Note: the PDK is modified. The flow below ran on IHP SG13G2 with a modified .lib file, in which the cells' delays, pin capacitances and power were randomly rescaled. The results are therefore not those of the original IHP SG13G2. The other PDK files (.lef, .gds, wire RC) are unchanged.

--- src/rtl/seq_divmod.sv ---
// Restoring radix-2 unsigned divider: one quotient bit per clock, MSB first.
// quot/rem/div_by_zero are registered and change only on the edge that raises done.
module seq_divmod #(
    parameter int DATAWIDTH = 32
) (
    input  logic                 clk,
    input  logic                 Rst,
    input  logic                 start,
    input  logic [DATAWIDTH-1:0] a,
    input  logic [DATAWIDTH-1:0] b,
    output logic                 busy,
    output logic                 done,
    output logic [DATAWIDTH-1:0] quot,
    output logic [DATAWIDTH-1:0] rem,
    output logic                 div_by_zero
);

    localparam int CW = $clog2(DATAWIDTH + 1);
    localparam logic [CW-1:0] CNT_LOAD = CW'(DATAWIDTH);
    localparam logic [CW-1:0] CNT_ONE  = CW'(1);

    typedef enum logic [1:0] {
        IDLE   = 2'd0,
        RUN    = 2'd1,
        FINISH = 2'd2
    } state_t;

    state_t                 state_q;
    logic [CW-1:0]          cnt_q;
    logic [DATAWIDTH-1:0]   dvd_q;
    logic [DATAWIDTH-1:0]   dvs_q;
    logic [DATAWIDTH-1:0]   prem_q;
    logic                   zero_q;
    logic                   busy_q;
    logic                   done_q;
    logic [DATAWIDTH-1:0]   quot_q;
    logic [DATAWIDTH-1:0]   rem_q;
    logic                   dbz_q;

    logic [DATAWIDTH:0]     trial_s;
    logic [DATAWIDTH:0]     diff_s;
    logic                   fits_s;
    logic [DATAWIDTH-1:0]   prem_d;
    logic [DATAWIDTH-1:0]   dvd_d;

    // One restoring step. For a nonzero divisor the partial remainder is always
    // below it, so bit DATAWIDTH of the difference is exactly the borrow.
    always_comb begin
        trial_s = {prem_q, dvd_q[DATAWIDTH-1]};
        diff_s  = trial_s - {1'b0, dvs_q};
        fits_s  = zero_q | ~diff_s[DATAWIDTH];
        if (fits_s) begin
            prem_d = diff_s[DATAWIDTH-1:0];
            dvd_d  = {dvd_q[DATAWIDTH-2:0], 1'b1};
        end else begin
            prem_d = trial_s[DATAWIDTH-1:0];
            dvd_d  = {dvd_q[DATAWIDTH-2:0], 1'b0};
        end
    end

    // Control FSM with datapath and registered outputs.
    always_ff @(posedge clk or posedge Rst) begin
        if (Rst) begin
            state_q <= IDLE;
            cnt_q   <= {CW{1'b0}};
            dvd_q   <= {DATAWIDTH{1'b0}};
            dvs_q   <= {DATAWIDTH{1'b0}};
            prem_q  <= {DATAWIDTH{1'b0}};
            zero_q  <= 1'b0;
            busy_q  <= 1'b0;
            done_q  <= 1'b0;
            quot_q  <= {DATAWIDTH{1'b0}};
            rem_q   <= {DATAWIDTH{1'b0}};
            dbz_q   <= 1'b0;
        end else begin
            done_q <= 1'b0;
            case (state_q)
                IDLE: begin
                    if (start) begin
                        dvd_q   <= a;
                        dvs_q   <= b;
                        prem_q  <= {DATAWIDTH{1'b0}};
                        zero_q  <= (b == {DATAWIDTH{1'b0}});
                        cnt_q   <= CNT_LOAD;
                        busy_q  <= 1'b1;
                        state_q <= RUN;
                    end else begin
                        busy_q  <= 1'b0;
                    end
                end
                RUN: begin
                    prem_q <= prem_d;
                    dvd_q  <= dvd_d;
                    cnt_q  <= cnt_q - CNT_ONE;
                    busy_q <= 1'b1;
                    if (cnt_q == CNT_ONE) begin
                        state_q <= FINISH;
                    end else begin
                        state_q <= RUN;
                    end
                end
                FINISH: begin
                    // busy drops for the done cycle even when a new operand pair is accepted
                    done_q <= 1'b1;
                    busy_q <= 1'b0;
                    quot_q <= dvd_q;
                    rem_q  <= prem_q;
                    dbz_q  <= zero_q;
                    if (start) begin
                        dvd_q   <= a;
                        dvs_q   <= b;
                        prem_q  <= {DATAWIDTH{1'b0}};
                        zero_q  <= (b == {DATAWIDTH{1'b0}});
                        cnt_q   <= CNT_LOAD;
                        state_q <= RUN;
                    end else begin
                        state_q <= IDLE;
                    end
                end
                default: begin
                    busy_q  <= 1'b0;
                    state_q <= IDLE;
                end
            endcase
        end
    end

    assign busy        = busy_q;
    assign done        = done_q;
    assign quot        = quot_q;
    assign rem         = rem_q;
    assign div_by_zero = dbz_q;

endmodule
--- config.mk ---
export PLATFORM = ihp-sg13g2
export DESIGN_NAME = seq_divmod
export DESIGN_NICKNAME = d
export VERILOG_FILES = /design/src/rtl/seq_divmod.sv
export SDC_FILE = /design/constraint.sdc
export NUM_CORES = 1
export LEC_CHECK = 0
export BUFFER_PORTS_ARGS = -buffer_cell sg13g2_buf_2
export CORE_MARGIN = 18
export CORE_UTILIZATION = 50
export DETAILED_ROUTE_END_ITERATION = 6
export LIB_FILES = /design/modified/sg13g2_stdcell_typ_1p20V_25C.lib
export PLACE_DENSITY = 0.78
export SKIP_CTS_REPAIR_TIMING = 1
export SYNTH_ARGS = -nofsm -noshare
export SYNTH_HDL_FRONTEND = slang
export SYNTH_SLANG_ARGS = --single-unit
--- constraint.sdc ---
create_clock -name clk -period 8.24 [get_ports clk]
set_input_delay 1.648 -clock clk [delete_from_list [all_inputs] [get_ports clk]]
set_output_delay 1.648 -clock clk [all_outputs]
set_load 0.05 [all_outputs]
--- ihp-sg13g2_excerpts/config.mk ---
# Some lines of ihp-sg13g2/config.mk
# The design's config.mk overrides what is set with ?=.
export DONT_USE_CELLS += \
sg13g2_lgcp_1 \
sg13g2_sighold \
sg13g2_slgcp_1 \
sg13g2_dfrbp_2
export IO_PLACER_V ?= Metal2
export IO_PLACER_H ?= Metal3
export CORE_MARGIN ?= 17.5
export PLACE_DENSITY ?= 0.65
export MIN_ROUTING_LAYER    ?= Metal2
export MAX_ROUTING_LAYER    ?= Metal5
--- ihp-sg13g2_excerpts/tech.lef ---
# Some lines of ihp-sg13g2/lef/sg13g2_tech.lef
LAYER Metal2
  TYPE ROUTING ;
  DIRECTION VERTICAL ;
  PITCH 0.48 ;
  WIDTH 0.20 ;
END Metal2
LAYER Metal3
  TYPE ROUTING ;
  DIRECTION HORIZONTAL ;
  PITCH 0.42 ;
  WIDTH 0.20 ;
END Metal3
LAYER Metal4
  TYPE ROUTING ;
  DIRECTION VERTICAL ;
  PITCH 0.48 ;
  WIDTH 0.20 ;
END Metal4
LAYER Metal5
  TYPE ROUTING ;
  DIRECTION HORIZONTAL ;
  PITCH 0.42 ;
  WIDTH 0.20 ;
END Metal5
# Some lines of ihp-sg13g2/lef/sg13g2_stdcell.lef
SITE CoreSite
  CLASS CORE ;
  SIZE 0.48 BY 3.78 ;
END CoreSite
--- ihp-sg13g2_excerpts/setRC.tcl ---
# Some lines of ihp-sg13g2/setRC.tcl
# Resistance in kohm and capacitance in pF, per um of wire. Final timing uses extracted values instead.
set_layer_rc -layer Metal2 -resistance 2.53519E-03 -capacitance 1.69121E-04
set_layer_rc -layer Metal3 -resistance 1.54329E-03 -capacitance 1.82832E-04
set_layer_rc -layer Metal4 -resistance 6.31424E-04 -capacitance 1.66454E-04
set_layer_rc -layer Metal5 -resistance 6.84051E-04 -capacitance 8.57431E-05
set_wire_rc -signal -resistance 2.07259E-03 -capacitance 1.73072E-04
set_wire_rc -clock -resistance 2.48603E-03 -capacitance 1.44812E-04
--- ihp-sg13g2_excerpts/modified/cells.lib ---
/* modified .lib (not the original values) */
/* An excerpt, not the whole library; the values are the modified ones that the flow read. Cells:
   for some kinds of gate, the type with the most total area after synthesis of the first run. Some
   cells of the worst setup path after layout of the first run are included. Delay tables are given
   for some arcs of that path, cut to the rows and columns near its slews and loads. Of an arc's
   conditions, only those that set its delay on the path are kept. The other tables are samples, cut
   to their first index points. Everything else is left out. */
/* /design/modified/sg13g2_stdcell_typ_1p20V_25C.lib (modified) */
library (sg13g2_stdcell_typ_1p20V_25C) {
  delay_model : table_lookup;
  capacitive_load_unit (1,pf);
  leakage_power_unit : "1pW";
  time_unit : "1ns";
  voltage_unit : "1V";
  nom_voltage : 1.2;
  power_lut_template (POWER_7x7ds1) {
    variable_1 : input_transition_time;
    variable_2 : total_output_net_capacitance;
  }
  lu_table_template (TIMING_DELAY_7x7ds1) {
    variable_1 : input_net_transition;
    variable_2 : total_output_net_capacitance;
  }
  power_lut_template (passive_POWER_7x1ds1) {
    variable_1 : input_transition_time;
  }
  cell (sg13g2_a21oi_2) {
    area : 14.5152;
    pin (Y) {
      direction : "output";
      function : "!((A1*A2)+B1)";
      timing () {
        related_pin : "B1";
        timing_sense : negative_unate;
        timing_type : combinational;
        when : "(A1 * !A2)";
        cell_fall (TIMING_DELAY_7x7ds1) {
          index_1 ("0.3294, 0.6408, 1.263");
          index_2 ("0.001, 0.0468, 0.078");
          values ( \
            "0.127055, 0.419879, 0.535629", \
            "0.161121, 0.574034, 0.732215", \
            "0.201972, 0.786765, 1.01316" \
          );
        }
      }
    }
    pin (A1) {
      direction : "input";
      capacitance : 0.00831265;
    }
    pin (A2) {
      direction : "input";
      capacitance : 0.0086948;
    }
    pin (B1) {
      direction : "input";
      capacitance : 0.00806536;
    }
  }
  cell (sg13g2_a22oi_1) {
    area : 10.8486;
    cell_leakage_power : 351.328;
    pin (Y) {
      direction : "output";
      function : "!((A1*A2)+(B1*B2))";
    }
    pin (A1) {
      direction : "input";
      capacitance : 0.00443816;
    }
    pin (A2) {
      direction : "input";
      capacitance : 0.00442684;
    }
    pin (B1) {
      direction : "input";
      capacitance : 0.00434415;
    }
    pin (B2) {
      direction : "input";
      capacitance : 0.00431201;
    }
  }
  cell (sg13g2_and3_1) {
    area : 12.7008;
    cell_leakage_power : 269.858;
    pin (X) {
      direction : "output";
      function : "(A*B*C)";
      timing () {
        related_pin : "A";
        timing_sense : positive_unate;
        timing_type : combinational;
        cell_rise (TIMING_DELAY_7x7ds1) {
          index_1 ("0.0186, 0.0966, 0.174");
          index_2 ("0.001, 0.0234");
          values ( \
            "0.119568, 0.220126", \
            "0.161861, 0.263098", \
            "0.192649, 0.295928" \
          );
        }
      }
    }
    pin (A) {
      direction : "input";
      capacitance : 0.00349929;
    }
    pin (B) {
      direction : "input";
      capacitance : 0.00346989;
    }
    pin (C) {
      direction : "input";
      capacitance : 0.00348102;
    }
  }
  cell (sg13g2_buf_1) {
    area : 7.2576;
    cell_leakage_power : 252.626;
    pin (X) {
      direction : "output";
      function : "A";
      timing () {
        related_pin : "A";
        timing_sense : positive_unate;
        timing_type : combinational;
        cell_rise (TIMING_DELAY_7x7ds1) {
          index_1 ("0.174, 0.3294, 0.6408, 1.263");
          index_2 ("0.0234, 0.039, 0.0648, 0.108");
          values ( \
            "0.216889, 0.272216, 0.363574, 0.516194", \
            "0.257434, 0.312656, 0.403602, 0.556043", \
            "0.31624, 0.370989, 0.461819, 0.613693", \
            "0.400268, 0.454918, 0.545023, 0.697103" \
          );
        }
      }
    }
    pin (A) {
      direction : "input";
      capacitance : 0.00282924;
    }
  }
  cell (sg13g2_dfrbpq_1) {
    area : 48.9888;
    cell_leakage_power : 633.04;
    pin (Q) {
      direction : "output";
      function : "IQ";
      timing () {
        related_pin : "CLK";
        timing_sense : non_unate;
        timing_type : rising_edge;
        cell_rise (TIMING_DELAY_7x7ds1) {
          index_1 ("0.0186, 0.0966, 0.174");
          index_2 ("0.001, 0.0234, 0.039");
          values ( \
            "0.257915, 0.365567, 0.437039", \
            "0.319907, 0.428508, 0.500171", \
            "0.362261, 0.470662, 0.542307" \
          );
        }
      }
    }
    pin (CLK) {
      direction : "input";
      capacitance : 0.00379446;
      internal_power () {
        rise_power (passive_POWER_7x1ds1) {
          index_1 ("0.0186, 0.0966, 0.174");
          values ( \
            "0.0174539, 0.0168436, 0.0168853" \
          );
        }
      }
    }
    pin (D) {
      direction : "input";
      capacitance : 0.00194488;
    }
    pin (RESET_B) {
      direction : "input";
      capacitance : 0.00696872;
    }
    ff (IQ,IQN) {
      clear : "RESET_B'";
      clocked_on : "CLK";
      next_state : "D";
    }
  }
  cell (sg13g2_inv_1) {
    area : 5.4432;
    cell_leakage_power : 148.688;
    pin (Y) {
      direction : "output";
      function : "!(A)";
      timing () {
        related_pin : "A";
        timing_sense : negative_unate;
        timing_type : combinational;
        cell_rise (TIMING_DELAY_7x7ds1) {
          index_1 ("0.0186, 0.0966");
          index_2 ("0.001, 0.0234");
          values ( \
            "0.0234438, 0.0967825", \
            "0.0454101, 0.145212" \
          );
        }
      }
    }
    pin (A) {
      direction : "input";
      capacitance : 0.00401443;
    }
  }
  cell (sg13g2_mux2_1) {
    area : 18.144;
    cell_leakage_power : 500.068;
    pin (X) {
      direction : "output";
      function : "(!S*A0)+(S*A1)";
      timing () {
        related_pin : "A0";
        timing_sense : positive_unate;
        timing_type : combinational;
        cell_rise (TIMING_DELAY_7x7ds1) {
          index_1 ("0.0186, 0.0966, 0.174");
          index_2 ("0.001, 0.0234, 0.039");
          values ( \
            "0.0917597, 0.173782, 0.225339", \
            "0.133007, 0.215416, 0.267085", \
            "0.161076, 0.244522, 0.296357" \
          );
        }
      }
      internal_power () {
        related_pin : "S";
        rise_power (POWER_7x7ds1) {
          index_1 ("0.0186, 0.0966");
          index_2 ("0.001, 0.0234, 0.039");
          values ( \
            "0.0160659, 0.0167395, 0.0167882", \
            "0.0159042, 0.0165437, 0.0166471" \
          );
        }
      }
    }
    pin (A0) {
      direction : "input";
      capacitance : 0.00392058;
    }
    pin (A1) {
      direction : "input";
      capacitance : 0.0040673;
    }
    pin (S) {
      direction : "input";
      capacitance : 0.00712094;
    }
  }
  cell (sg13g2_nand2_1) {
    area : 7.2576;
    cell_leakage_power : 121.868;
    pin (Y) {
      direction : "output";
      function : "!(A*B)";
      internal_power () {
        related_pin : "B";
        rise_power (POWER_7x7ds1) {
          index_1 ("0.0186, 0.0966");
          index_2 ("0.001, 0.0234, 0.039");
          values ( \
            "0.00212915, 0.00229019, 0.00226325", \
            "0.00196264, 0.0021416, 0.00214727" \
          );
        }
      }
    }
    pin (A) {
      direction : "input";
      capacitance : 0.00438661;
    }
    pin (B) {
      direction : "input";
      capacitance : 0.00452674;
    }
  }
  cell (sg13g2_nand4_1) {
    area : 10.8864;
    pin (Y) {
      direction : "output";
      function : "!(A*B*C*D)";
      timing () {
        related_pin : "C";
        timing_sense : negative_unate;
        timing_type : combinational;
        cell_fall (TIMING_DELAY_7x7ds1) {
          index_1 ("0.0186, 0.0966");
          index_2 ("0.0234, 0.039");
          values ( \
            "0.498801, 0.736465", \
            "0.556978, 0.79545" \
          );
        }
      }
    }
    pin (A) {
      direction : "input";
      capacitance : 0.00436397;
    }
    pin (B) {
      direction : "input";
      capacitance : 0.00457572;
    }
    pin (C) {
      direction : "input";
      capacitance : 0.00460419;
    }
    pin (D) {
      direction : "input";
      capacitance : 0.004559;
    }
  }
  cell (sg13g2_nor4_1) {
    area : 10.8864;
    cell_leakage_power : 215.485;
    pin (Y) {
      direction : "output";
      function : "!(A+B+C+D)";
      timing () {
        related_pin : "A";
        timing_sense : negative_unate;
        timing_type : combinational;
        cell_fall (TIMING_DELAY_7x7ds1) {
          index_1 ("0.0966, 0.174, 0.3294, 0.6408");
          index_2 ("0.001, 0.0234, 0.039");
          values ( \
            "0.0844376, 0.174321, 0.223501", \
            "0.112648, 0.223979, 0.280293", \
            "0.152042, 0.300312, 0.370304", \
            "0.20577, 0.412297, 0.507367" \
          );
        }
      }
    }
    pin (A) {
      direction : "input";
      capacitance : 0.00364383;
    }
    pin (B) {
      direction : "input";
      capacitance : 0.00366366;
    }
    pin (C) {
      direction : "input";
      capacitance : 0.00362624;
    }
    pin (D) {
      direction : "input";
      capacitance : 0.00345576;
    }
  }
  cell (sg13g2_o21ai_1) {
    area : 9.072;
    cell_leakage_power : 225.419;
    pin (Y) {
      direction : "output";
      function : "!((A1+A2)*B1)";
      timing () {
        related_pin : "A2";
        timing_sense : negative_unate;
        timing_type : combinational;
        cell_rise (TIMING_DELAY_7x7ds1) {
          index_1 ("0.0186, 0.0966, 0.174");
          index_2 ("0.001, 0.0234");
          values ( \
            "0.0748593, 0.276946", \
            "0.112509, 0.32255", \
            "0.138934, 0.367098" \
          );
        }
      }
    }
    pin (A1) {
      direction : "input";
      capacitance : 0.00337155;
    }
    pin (A2) {
      direction : "input";
      capacitance : 0.0033406;
    }
    pin (B1) {
      direction : "input";
      capacitance : 0.00320963;
    }
  }
  cell (sg13g2_or2_1) {
    area : 9.072;
    cell_leakage_power : 164.3;
    pin (X) {
      direction : "output";
      function : "(A+B)";
    }
    pin (A) {
      direction : "input";
      capacitance : 0.00348094;
    }
    pin (B) {
      direction : "input";
      capacitance : 0.00323894;
    }
  }
  cell (sg13g2_or3_2) {
    area : 14.5152;
    pin (X) {
      direction : "output";
      function : "(A+B+C)";
      timing () {
        related_pin : "A";
        timing_sense : positive_unate;
        timing_type : combinational;
        cell_rise (TIMING_DELAY_7x7ds1) {
          index_1 ("0.0966, 0.174, 0.3294");
          index_2 ("0.001, 0.0468");
          values ( \
            "0.159631, 0.260022", \
            "0.201972, 0.305101", \
            "0.264551, 0.373919" \
          );
        }
      }
    }
    pin (A) {
      direction : "input";
      capacitance : 0.00364582;
    }
    pin (B) {
      direction : "input";
      capacitance : 0.00355537;
    }
    pin (C) {
      direction : "input";
      capacitance : 0.00337936;
    }
  }
  cell (sg13g2_xnor2_1) {
    area : 14.5152;
    cell_leakage_power : 420.697;
    pin (Y) {
      direction : "output";
      function : "!(A^B)";
      timing () {
        related_pin : "A";
        timing_sense : non_unate;
        timing_type : combinational;
        cell_rise (TIMING_DELAY_7x7ds1) {
          index_1 ("0.174, 0.3294");
          index_2 ("0.001, 0.0234, 0.039");
          values ( \
            "0.194133, 0.482879, 0.661388", \
            "0.238885, 0.579204, 0.769178" \
          );
        }
      }
    }
    pin (A) {
      direction : "input";
      capacitance : 0.00758942;
    }
    pin (B) {
      direction : "input";
      capacitance : 0.00686922;
    }
  }
}
# results with the modified .lib
# The excerpt's cells in the synthesized netlist of the first run
# synth_cells_by_type
cell	count	area_um2
dfrbpq_1	172	8426.1
mux2_1	74	1342.7
nand2_1	147	1066.9
o21ai_1	74	671.3
xnor2_1	46	667.7
nor4_1	44	479.0
a22oi_1	36	390.5
buf_1	51	370.1
inv_1	30	163.3
nand4_1	10	108.9
a21oi_2	7	101.6
and3_1	6	76.2
or2_1	6	54.4
or3_2	3	43.5
types not in the excerpt (27)	291	3231.4
total	997	17193.7

# Cell delays on the worst setup path of the routed design of the first run
# Extracted parasitics: loads include the wires, and delays are computed at the effective capacitance, not at the whole load.
# layout_launch
path_kind	reg-to-reg
launch_clock_arrival_ns	0.5337
# layout_arcs
cell	arc	edges	wire_delay_in_ns	in_slew_ns	fanout	load_cap_pF	cell_delay_ns
dfrbpq_1	CLK->Q	rise->rise	0.0000	0.0426	6	0.0365	0.4446
xnor2_1	A->Y	rise->rise	0.0003	0.2523	2	0.0114	0.3635
nand4_1	A->Y	rise->fall	0.0001	0.2870	4	0.0234	0.6714
a221oi_1	C1->Y	fall->rise	0.0005	0.5933	1	0.0100	0.5658
a21oi_2	B1->Y	rise->fall	0.0001	0.4806	2	0.0165	0.2625
a21oi_2	A1->Y	fall->rise	0.0002	0.2430	4	0.0182	0.3088
or3_2	A->X	rise->rise	0.0002	0.2395	2	0.0109	0.2512
nand4_1	C->Y	rise->fall	0.0001	0.0589	4	0.0238	0.5342
a21oi_2	A2->Y	fall->rise	0.0003	0.6499	8	0.0403	0.6981
buf_1	A->X	rise->rise	0.0004	0.5585	8	0.0417	0.3646
buf_1	A->X	rise->rise	0.0012	0.2249	7	0.0400	0.2884
buf_1	A->X	rise->rise	0.0004	0.2143	8	0.0543	0.3363
nor4_1	A->Y	rise->fall	0.0012	0.2870	1	0.0084	0.1868
xnor2_1	B->Y	fall->fall	0.0001	0.1245	1	0.0051	0.2519
o21ai_1	A2->Y	fall->rise	0.0000	0.1365	1	0.0034	0.1497
# layout_capture
arrival_ns	6.2166
required_time_ns	8.5348
setup_slack_ns	2.3183

# results with the modified .lib
==> flow_metrics.env, run 1 <==
export IMPL_fin_ws_ns=2.32
export IMPL_relSlewSlack=0.669
export IMPL_holdPathStages=1
export IMPL_io_pins=134
export IMPL_worstSkewPairLatency_ns=0.56
export IMPL_rsz0062_at_grt="false"
export IMPL_stdcell_area_mm2=0.0196
export IMPL_worstRegToRegCells=14
export IMPL_dieHeight_um=221
export IMPL_path_clk_slew_ns=0.04
export IMPL_n_antenna_cell=0
export IMPL_worstSetupPathType="reg2reg"
export IMPL_avgSynthCellArea_um2=17.2
export IMPL_cp_required_ns=8.53
export IMPL_syn_cell_area_mm2=0.0172
export IMPL_cts_tree="done"
export IMPL_core_area_mm2=0.0335
export IMPL_total_power_mw=6.40
export IMPL_ys_seq_area_frac=0.490
export IMPL_synth_distinct_cells=41
export IMPL_htree_levels=5
export IMPL_synth_flop_cell="dfrbpq_1"
export IMPL_skew_ns=0.0302
export IMPL_num_vias=7713
export IMPL_grt_pass1_vias=7966
export IMPL_synthCells=997
export IMPL_whs_ns=0.500
export IMPL_r2r_start="prem_q[9]$_DFFE_PP0P_"
export IMPL_grt_usage=0.0924
export IMPL_drt_total_wl_um=33900
export IMPL_regArea_mm2=0.00843
export IMPL_yosys_warnings=1
export IMPL_crit_fanout=8
export IMPL_fillCellCount=1719
export IMPL_setup_viol=0
export IMPL_synth_most_common_cell="dfrbpq_1"
export IMPL_cts_root_buf="buf_8"
export IMPL_drive_above_1_share=0.173
export IMPL_p_leak_nw=1400
export IMPL_grt_pass1_wl_um=53400
export IMPL_portBuffers=133
export IMPL_grt_ovfl_total=0
export IMPL_p_clk_frac=0.229
export IMPL_placedInstanceArea_mm2=0.0180
export IMPL_rows=48
export IMPL_worst_pin_slew_ns=0.829
export IMPL_timing_final_crit_period_ns=5.92
export IMPL_failed_checks="fanout limit"
export IMPL_multi_input_area_mm2=0.00765
export IMPL_viasPerCell=6.47
export IMPL_yosysTopAreaCell="dfrbpq_1"
export IMPL_wl_per_cell_um=28.4
export IMPL_taps=0
export IMPL_arrival_ns=6.22
export IMPL_period_share=0.719
export IMPL_regToRegSetupSlack_ns=2.32
export IMPL_remaining_drc_errors=0
export IMPL_synthTopCellsByArea="dfrbpq_1 49%, mux2_1 7.8%, nand2_1 6.2%"
export IMPL_p_int_mw=4.69
export IMPL_slew_viol_final=0
export IMPL_clock_sinks=172
export IMPL_cpLargestDelayFamily="compound AO/OA/AOI/OAI gates"
export IMPL_cts_buffers=49
export IMPL_cp_cell_sequence="xnor2_1 > nand4_1 > a221oi_1 > a21oi_2 > a21oi_2 > or3_2 > nand4_1 > a21oi_2 > buf_1 > buf_1 > buf_1 > nor4_1 > xnor2_1 > o21ai_1"
export IMPL_synth_top_area_share=0.490
export IMPL_r2r_end="prem_q[1]$_DFFE_PP0P_"
export IMPL_finalHoldViolations=0
export IMPL_timing_fmax_ghz=0.169
export IMPL_synthToLayoutAreaGrowth_pct=14.0
export IMPL_place_ws_ns=2.46
export IMPL_stdcell_count=1192
export IMPL_power_density_mw_per_mm2=326
export IMPL_dieArea_mm2=0.0490
export IMPL_synth_common_cells="172 x dfrbpq_1, 147 x nand2_1, 74 x mux2_1, 74 x o21ai_1, 51 x buf_1"
export IMPL_p_comb_frac=0.329
export IMPL_worst_path_max_delay_cell="a21oi_2"
export IMPL_setup_tns_ns=0
export IMPL_drv_fanout=1
export IMPL_start_kind="flop"
export IMPL_grt_max_degree=17
export IMPL_ys_seq_elements=172
export IMPL_cp_end_kind="flop"
export IMPL_cts_buffer_depth=3
export IMPL_layout_nets=1249
export IMPL_p_sw_frac=0.266
export IMPL_ir_worst_vdd_uv=6290
export IMPL_post_route_util=0.585
export IMPL_maxCapViolCount=0
export IMPL_drtIter0Drc=378
export IMPL_crit_buf_inv=3
export IMPL_dp_cells=1131
export IMPL_gp_congestion=0.543
export IMPL_min_path_type="reg2reg"
export IMPL_status="finished with violations"
export IMPL_antenna_left=0
export IMPL_worstHoldEndpoint="rem[19]$_DFFE_PP0P_"
export IMPL_holdCritStartpoint="rem[19]$_DFFE_PP0P_"
export IMPL_dieWidth_um=221
export IMPL_hpwl_um=26200
export IMPL_antenna_found_initial=0
export IMPL_switching_power_mw=1.70
export IMPL_p_seq_frac=0.441
export IMPL_start_util=0.513
export IMPL_max_stage_delay_ns=0.70
export IMPL_syn_num_nets=1064
export IMPL_dr_pass1_iters=4
layout by cell type, fill, tap and decap left out, types with 19 or more instances in the layout:
cell type / n
a21oi_1: 33
a22oi_1: 36
buf_1: 81
buf_2: 133
buf_8: 33
dfrbpq_1: 172
inv_1: 42
mux2_1: 74
nand2_1: 147
nand2b_1: 41
nand3_1: 23
nor2_1: 33
nor2b_1: 38
nor3_1: 19
nor4_1: 44
o21ai_1: 74
xnor2_1: 46
routing by layer:
metal,GRT usage,wire length [um],vias to the layer above
Metal2,0.227,17600,3520
Metal1,-,-,3964
Metal3,0.149,14900,223
Metal4,0.00197,1300,6
Metal5,0,14,-
state kept, by name, indices dropped and copies added, names as in the netlist:
name and flops:
dvd_q 32, dvs_q 32, prem_q 32, quot 32
rem 32, cnt_q 6, state_q 2, busy 1
div_by_zero 1, done 1, zero_q 1
area by class of cell:
class	count	share of cell area
clock buffers	49	0.0767
inverters	30	0.00833
multi-input cells	715	0.390
repair buffers	214	0.0915
flip-flops and latches	172	0.430
clock inverters	12	0.00333
worst max-delay path by stage:
stage / depth (start not counted) / from / slack (ns) / end
after floorplan: 1 / Rst / 1.23 / busy$_DFF_PP0_
after global placement: 14 / prem_q[9]$_DFFE_PP0P_ / 2.67 / prem_q[2]$_DFFE_PP0P_
after detailed placement: 14 / prem_q[9]$_DFFE_PP0P_ / 2.46 / prem_q[0]$_DFFE_PP0P_
after CTS: 14 / prem_q[9]$_DFFE_PP0P_ / 2.38 / prem_q[1]$_DFFE_PP0P_
after global routing: 14 / prem_q[9]$_DFFE_PP0P_ / 1.83 / prem_q[2]$_DFFE_PP0P_
final: 14 / prem_q[9]$_DFFE_PP0P_ / 2.32 / prem_q[1]$_DFFE_PP0P_
cell families after synthesis:
| group | after synthesis | synth area share |
|---|---|---|
| buffers and inverters | 110 | 0.0649 |
| xor gates and xnor gates | 62 | 0.0523 |
| and+or+nand+nor | 404 | 0.209 |
| DFF | 172 | 0.490 |
| muxes | 76 | 0.0804 |
| AOI/OAI and AO/OA | 173 | 0.103 |
power groups by stage:
stage                     Combinational [mW]  Clock [mW]  Sequential, mW
final                                   2.11        1.47            2.82
after global routing                    2.28        1.52            2.86
after CTS                               2.10        1.47            2.82
after detailed placement                2.08           0            2.84
after global placement                  2.04           0            2.83
after floorplan                         1.92           0            2.82
worst register-to-register path, stage delays in order, from the launching register on:
cell      delay, ns
dfrbpq_1       0.44
xnor2_1        0.36
nand4_1        0.67
a221oi_1       0.57
a21oi_2        0.26
a21oi_2        0.31
or3_2          0.25
nand4_1        0.53
a21oi_2        0.70
buf_1          0.36
buf_1          0.29
buf_1          0.34
nor4_1         0.19
xnor2_1        0.25
o21ai_1        0.15
Note: power is estimated with default switching activity, not from simulation.
==> run 2: changes to the inputs <==
Settings changed: ABC_AREA set to 1, PLACE_DENSITY 0.78 to 0.82.
Clock period 8.24 ns to 5.2 ns, I/O delays scaled along.
# results with the modified .lib
==> flow_metrics.env, run 2 <==
export IMPL_synth_compound_area_frac=0.148
export IMPL_final_common_cell="nor2_1"
export IMPL_wl_per_cell_um=24.2
export IMPL_synthCells=1045
export IMPL_cts_buffers=49
export IMPL_p_leak_nw=1260
export IMPL_cpLargestDelayFamily="simple AND/OR/NAND/NOR gates"
export IMPL_syn_cell_area_mm2=0.0159
export IMPL_arrival_ns=5.05
export IMPL_gp_congestion=0.551
export IMPL_slew_viol_final=0
export IMPL_setup_tns_ns=0
export IMPL_holdPathStages=1
export IMPL_num_vias=7608
export IMPL_synth_most_common_cell="nor2_1"
export IMPL_yosys_area_share_simple=0.211
export IMPL_remaining_drc_errors=0
export IMPL_n_antenna_cell=0
export IMPL_failed_checks="fanout limit"
export IMPL_relSlewSlack=0.739
export IMPL_hpwl_um=23900
export IMPL_ys_seq_elements=172
export IMPL_ys_seq_area_frac=0.530
export IMPL_ir_worst_vdd_uv=10300
export IMPL_regArea_mm2=0.00843
export IMPL_cts_root_buf="buf_8"
export IMPL_status="finished with violations"
export IMPL_drtIter0Drc=325
export IMPL_place_ws_ns=0.209
export IMPL_post_route_util=0.612
export IMPL_synth_common_cells="260 x nor2_1, 172 x dfrbpq_1, 148 x inv_1"
export IMPL_rsz0062_at_grt="false"
export IMPL_rows=46
export IMPL_syn_num_nets=1112
export IMPL_timing_final_crit_period_ns=4.76
export IMPL_layout_common_cells="260 x nor2_1, 171 x dfrbpq_1, 159 x inv_1"
export IMPL_synth_distinct_cells=30
export IMPL_drv_fanout=1
export IMPL_start_util=0.515
export IMPL_metal2_usage=0.211
export IMPL_grt_pass1_wl_um=49000
export IMPL_finalHoldViolations=0
export IMPL_start_kind="flop"
export IMPL_grt_max_degree=17
export IMPL_placedInstanceArea_mm2=0.0173
export IMPL_avgSynthCellArea_um2=15.2
export IMPL_cts_tree="done"
export IMPL_fin_ws_ns=0.442
export IMPL_io_pins=134
export IMPL_dieWidth_um=214
export IMPL_dieArea_mm2=0.0459
export IMPL_fillCellCount=1574
export IMPL_worstSkewPairLatency_ns=0.54
export IMPL_grt_util_metal3=0.157
export IMPL_multi_input_area_mm2=0.00615
export IMPL_crit_buf_inv=4
export IMPL_layout_nets=1345
export IMPL_crit_top_cell="nor2b_2"
export IMPL_dieHeight_um=214
export IMPL_total_power_mw=10.3
export IMPL_yosys_warnings=1
export IMPL_stdcell_count=1288
export IMPL_whs_ns=0.512
export IMPL_dr_pass1_iters=5
export IMPL_taps=0
export IMPL_worstRegToRegCells=36
export IMPL_htree_levels=5
export IMPL_cp_depth=36
export IMPL_crit_fanout=7
export IMPL_grtUsagemetal4=0.00135
export IMPL_setup_viol=0
export IMPL_worstSetupPathType="reg2reg"
export IMPL_dp_cells=1223
export IMPL_antenna_left=0
export IMPL_worst_pin_slew_ns=0.654
export IMPL_synth_top_area_share=0.530
export IMPL_yosysTopAreaCell="dfrbpq_1"
export IMPL_max_stage_delay_ns=0.35
export IMPL_grt_busiest_layer="Metal2"
export IMPL_cp_required_ns=5.50
export IMPL_power_density_mw_per_mm2=545
export IMPL_min_path_type="reg2reg"
export IMPL_portBuffers=133
export IMPL_grt_ovfl_total=0
export IMPL_cts_buffer_depth=3
export IMPL_synth_comb_area_leader="simple AND/OR/NAND/NOR gates"
export IMPL_period_share=0.915
export IMPL_stdcell_area_mm2=0.0189
export IMPL_antenna_found_initial=0
export IMPL_grt_pass1_vias=7770
export IMPL_muxShareOfSynthArea=0.0103
export IMPL_path_clk_slew_ns=0.04
export IMPL_drive_above_1_share=0.200
export IMPL_timing_fmax_ghz=0.210
export IMPL_synthToLayoutAreaGrowth_pct=18.9
export IMPL_worst_path_max_delay_cell="dfrbpq_1"
export IMPL_drt_total_wl_um=31200
export IMPL_synth_flop_cell="dfrbpq_1"
export IMPL_core_area_mm2=0.0309
export IMPL_synthTopCellsByArea="dfrbpq_1 53%, nor2_1 12%, o21ai_1 6.3%"
export IMPL_clock_sinks=172
export IMPL_cp_end_kind="flop"
export IMPL_maxCapViolCount=0
export IMPL_skew_ns=0.00999
export IMPL_viasPerCell=5.91
export IMPL_grt_usage=0.0910
export IMPL_synth_xor_area_frac=0.0174
[run 2: changes by cell type after synthesis, sizes merged, moves of 31 or more]
cell,delta
mux2,-67
nand2b,-40
nor4,-38
xnor2,-31
o21ai,+37
nor2,+253
buf,-36
a21oi,+67
inv,+123
nand2,-136
[run 2: cell families after synthesis]
logic type,after synthesis
compound gates,252
mux,9
simple gates,396
buf+inv,197
xor+xnor,19
flops,172
[run 2: final cells by class]
type,instances,area share
sequential,172,0.446
multi-input combinational,676,0.325
timing repair buffer,226,0.0999
clock buffer,49,0.0796
inverter,153,0.0458
clock inverter,12,0.00346
[run 2: metal layers]
layer / share of wire / wire length (um)
Metal5: 0.000064 / 2
Metal4: 0.033 / 1040
Metal3: 0.48 / 14800
Metal2: 0.49 / 15300
[run 2: worst paths after layout]
check / from / end / slack, ns
max: dvs_q[0]$_DFFE_PP0P_ / prem_q[15]$_DFFE_PP0P_ / 0.44
min: div_by_zero$_DFFE_PP0P_ / div_by_zero$_DFFE_PP0P_ / 0.51
max reg2reg: dvs_q[0]$_DFFE_PP0P_ / prem_q[15]$_DFFE_PP0P_ / 0.44
min reg2reg: div_by_zero$_DFFE_PP0P_ / div_by_zero$_DFFE_PP0P_ / 0.51
max in group asynchronous: Rst / quot[4]$_DFFE_PP0P_ / 3.00
min in group asynchronous: Rst / quot[14]$_DFFE_PP0P_ / 0.92
[run 2: power by group]
part,switching [mW],internal [mW]
logic,1.92,1.48
registers,0.288,4.28
clock network,0.531,1.79
total,2.74,7.56
[run 2: worst register-to-register path: cells and delay by family (launching register included)]
| kind | cells | stage delay, ns |
|---|---|---|
| buffers and inverters | 4 | 0.52 |
| flip-flops | 1 | 0.35 |
| AND/OR/NAND/NOR | 29 | 3.26 |
| AO/OA/AOI/OAI | 3 | 0.41 |
==> run 3: changes to the inputs <==
Settings changed: BUFFER_PORTS_ARGS -buffer_cell sg13g2_buf_2 to unset, CORE_UTILIZATION 50 to 56, DONT_BUFFER_PORTS set to 1, PLACE_DENSITY 0.82 to 0.84.
# results with the modified .lib
==> flow_metrics.env, run 3 (synthesized netlist as in run 2, its figures left out) <==
export IMPL_setup_tns_ns=0
export IMPL_p_leak_nw=1080
export IMPL_worstHoldEndpoint="dvd_q[2]$_DFFE_PP0P_"
export IMPL_grt_pass1_wl_um=47200
export IMPL_worstRegToRegCells=31
export IMPL_num_vias=7171
export IMPL_remaining_drc_errors=0
export IMPL_htree_levels=5
export IMPL_cts_tree="done"
export IMPL_skew_ns=0.0109
export IMPL_core_area_mm2=0.0279
export IMPL_fin_ws_ns=0.335
export IMPL_final_common_cell="nor2_1"
export IMPL_power_density_mw_per_mm2=567
export IMPL_r2r_start="prem_q[0]$_DFFE_PP0P_"
export IMPL_crit_fanout=6
export IMPL_timing_final_crit_period_ns=4.87
export IMPL_viasPerCell=6.16
export IMPL_ir_worst_vdd_uv=12300
export IMPL_worst_pin_slew_ns=0.659
export IMPL_regToRegSetupSlack_ns=0.33
export IMPL_drv_fanout=1
export IMPL_crit_top_cell="nor2b_2"
export IMPL_dieWidth_um=204
export IMPL_grt_max_degree=17
export IMPL_io_pins=134
export IMPL_start_util=0.569
export IMPL_finalHoldViolations=0
export IMPL_n_antenna_cell=0
export IMPL_slew_viol_final=0
export IMPL_drtIter0Drc=354
export IMPL_drt_total_wl_um=30000
export IMPL_antenna_found_initial=0
export IMPL_dieHeight_um=204
export IMPL_max_stage_delay_ns=0.47
export IMPL_period_share=0.936
export IMPL_rows=44
export IMPL_stdcell_count=1164
export IMPL_timing_fmax_ghz=0.206
export IMPL_relSlewSlack=0.737
export IMPL_arrival_ns=5.16
export IMPL_cp_required_ns=5.50
export IMPL_worstSkewPairLatency_ns=0.54
export IMPL_dr_pass1_iters=5
export IMPL_start_kind="flop"
export IMPL_wl_per_cell_um=25.8
export IMPL_min_path_type="reg2reg"
export IMPL_dp_cells=1096
export IMPL_holdPathStages=2
export IMPL_place_ws_ns=0.165
export IMPL_clock_sinks=172
export IMPL_synthToLayoutAreaGrowth_pct=12.0
export IMPL_cts_buffers=49
export IMPL_layout_nets=1221
export IMPL_fillCellCount=1366
export IMPL_hpwl_um=23500
export IMPL_path_clk_slew_ns=0.04
export IMPL_grt_usage=0.0967
export IMPL_drive_above_1_share=0.114
export IMPL_maxCapViolCount=0
export IMPL_holdCritStartpoint="dvd_q[2]$_DFFE_PP0P_"
export IMPL_worstSetupPathType="reg2reg"
export IMPL_placedInstanceArea_mm2=0.0161
export IMPL_stdcell_area_mm2=0.0178
export IMPL_failed_checks="fanout limit"
export IMPL_dieArea_mm2=0.0418
export IMPL_status="finished with violations"
export IMPL_r2r_end="prem_q[23]$_DFFE_PP0P_"
export IMPL_layout_common_cells="260 x nor2_1, 170 x dfrbpq_1, 159 x inv_1"
export IMPL_taps=0
export IMPL_portBuffers=0
export IMPL_whs_ns=0.533
export IMPL_worst_path_max_delay_cell="nor3_2"
export IMPL_cp_end_kind="flop"
export IMPL_setup_viol=0
export IMPL_cts_buffer_depth=3
export IMPL_gp_congestion=0.554
export IMPL_cts_root_buf="buf_8"
export IMPL_grt_pass1_vias=7146
export IMPL_antenna_left=0
export IMPL_grt_ovfl_total=0
==> run 3: cell count changes in the layout (fill, tap and decap cells not counted), sizes merged <==
cell | before | now
buf | 275 | 151
==> run 3: power breakdown <==
| group | internal, mW | switching (mW) | total [mW] |
|---|---|---|---|
| Clock | 1.79 | 0.520 | 2.31 |
| Combinational | 1.32 | 1.45 | 2.77 |
| Sequential | 4.29 | 0.728 | 5.01 |
| Total | 7.40 | 2.69 | 10.1 |
==> run 3: worst max-delay path by stage <==
stage                     startpoint                     end  slack [ns]  depth (start not counted)
2_1_floorplan  prem_q[0]$_DFFE_PP0P_   prem_q[2]$_DFFE_PP0P_        1.05                         34
3_3_place_gp   prem_q[0]$_DFFE_PP0P_  prem_q[11]$_DFFE_PP0P_        0.34                         31
3_5_place_dp   prem_q[0]$_DFFE_PP0P_  prem_q[10]$_DFFE_PP0P_        0.16                         31
4_1_cts        prem_q[0]$_DFFE_PP0P_  prem_q[15]$_DFFE_PP0P_        0.10                         31
5_1_grt        prem_q[1]$_DFFE_PP0P_  prem_q[23]$_DFFE_PP0P_      -0.007                         31
6_report       prem_q[0]$_DFFE_PP0P_  prem_q[23]$_DFFE_PP0P_        0.33                         31
==> run 3: layout make-up <==
type | instances | area, um2 | share of cell area
Clock buffer | 49 | 1500 | 0.0845
Clock inverter | 12 | 65.3 | 0.00367
Inverter | 153 | 865 | 0.0486
Multi-Input combinational cell | 676 | 6150 | 0.345
Sequential cell | 172 | 8430 | 0.473
Timing Repair Buffer | 102 | 793 | 0.0445
==> run 3: worst max-delay path, delay by kind of cell, from the launching register on <==
kind	cells	cell delay (ns)
and+or+nand+nor	26	3.27
AOI/OAI and AO/OA	2	0.35
DFF	1	0.37
muxes	1	0.20
buffers and inverters	2	0.41
==> run 3: layer usage <==
metal / routed length (um) / global-route usage / vias up / share of wire
Metal3: 13500 / 0.156 / 196 / 0.45
Metal5: 55 / 0 / - / 0.0018
Metal4: 1210 / 0.00288 / 4 / 0.040
Metal2: 15200 / 0.238 / 3242 / 0.51
Metal1: - / - / 3729 / -
==> run 3: metrics by stage <==
| step | utilization | total power [mW] |
|---|---|---|
| global route | 0.637 | 10.5 |
| floorplan | - | 7.32 |
| global placement | 0.577 | 7.57 |
| CTS | 0.633 | 9.97 |
| finish | 0.637 | 10.1 |
| detailed placement | 0.577 | 7.65 |
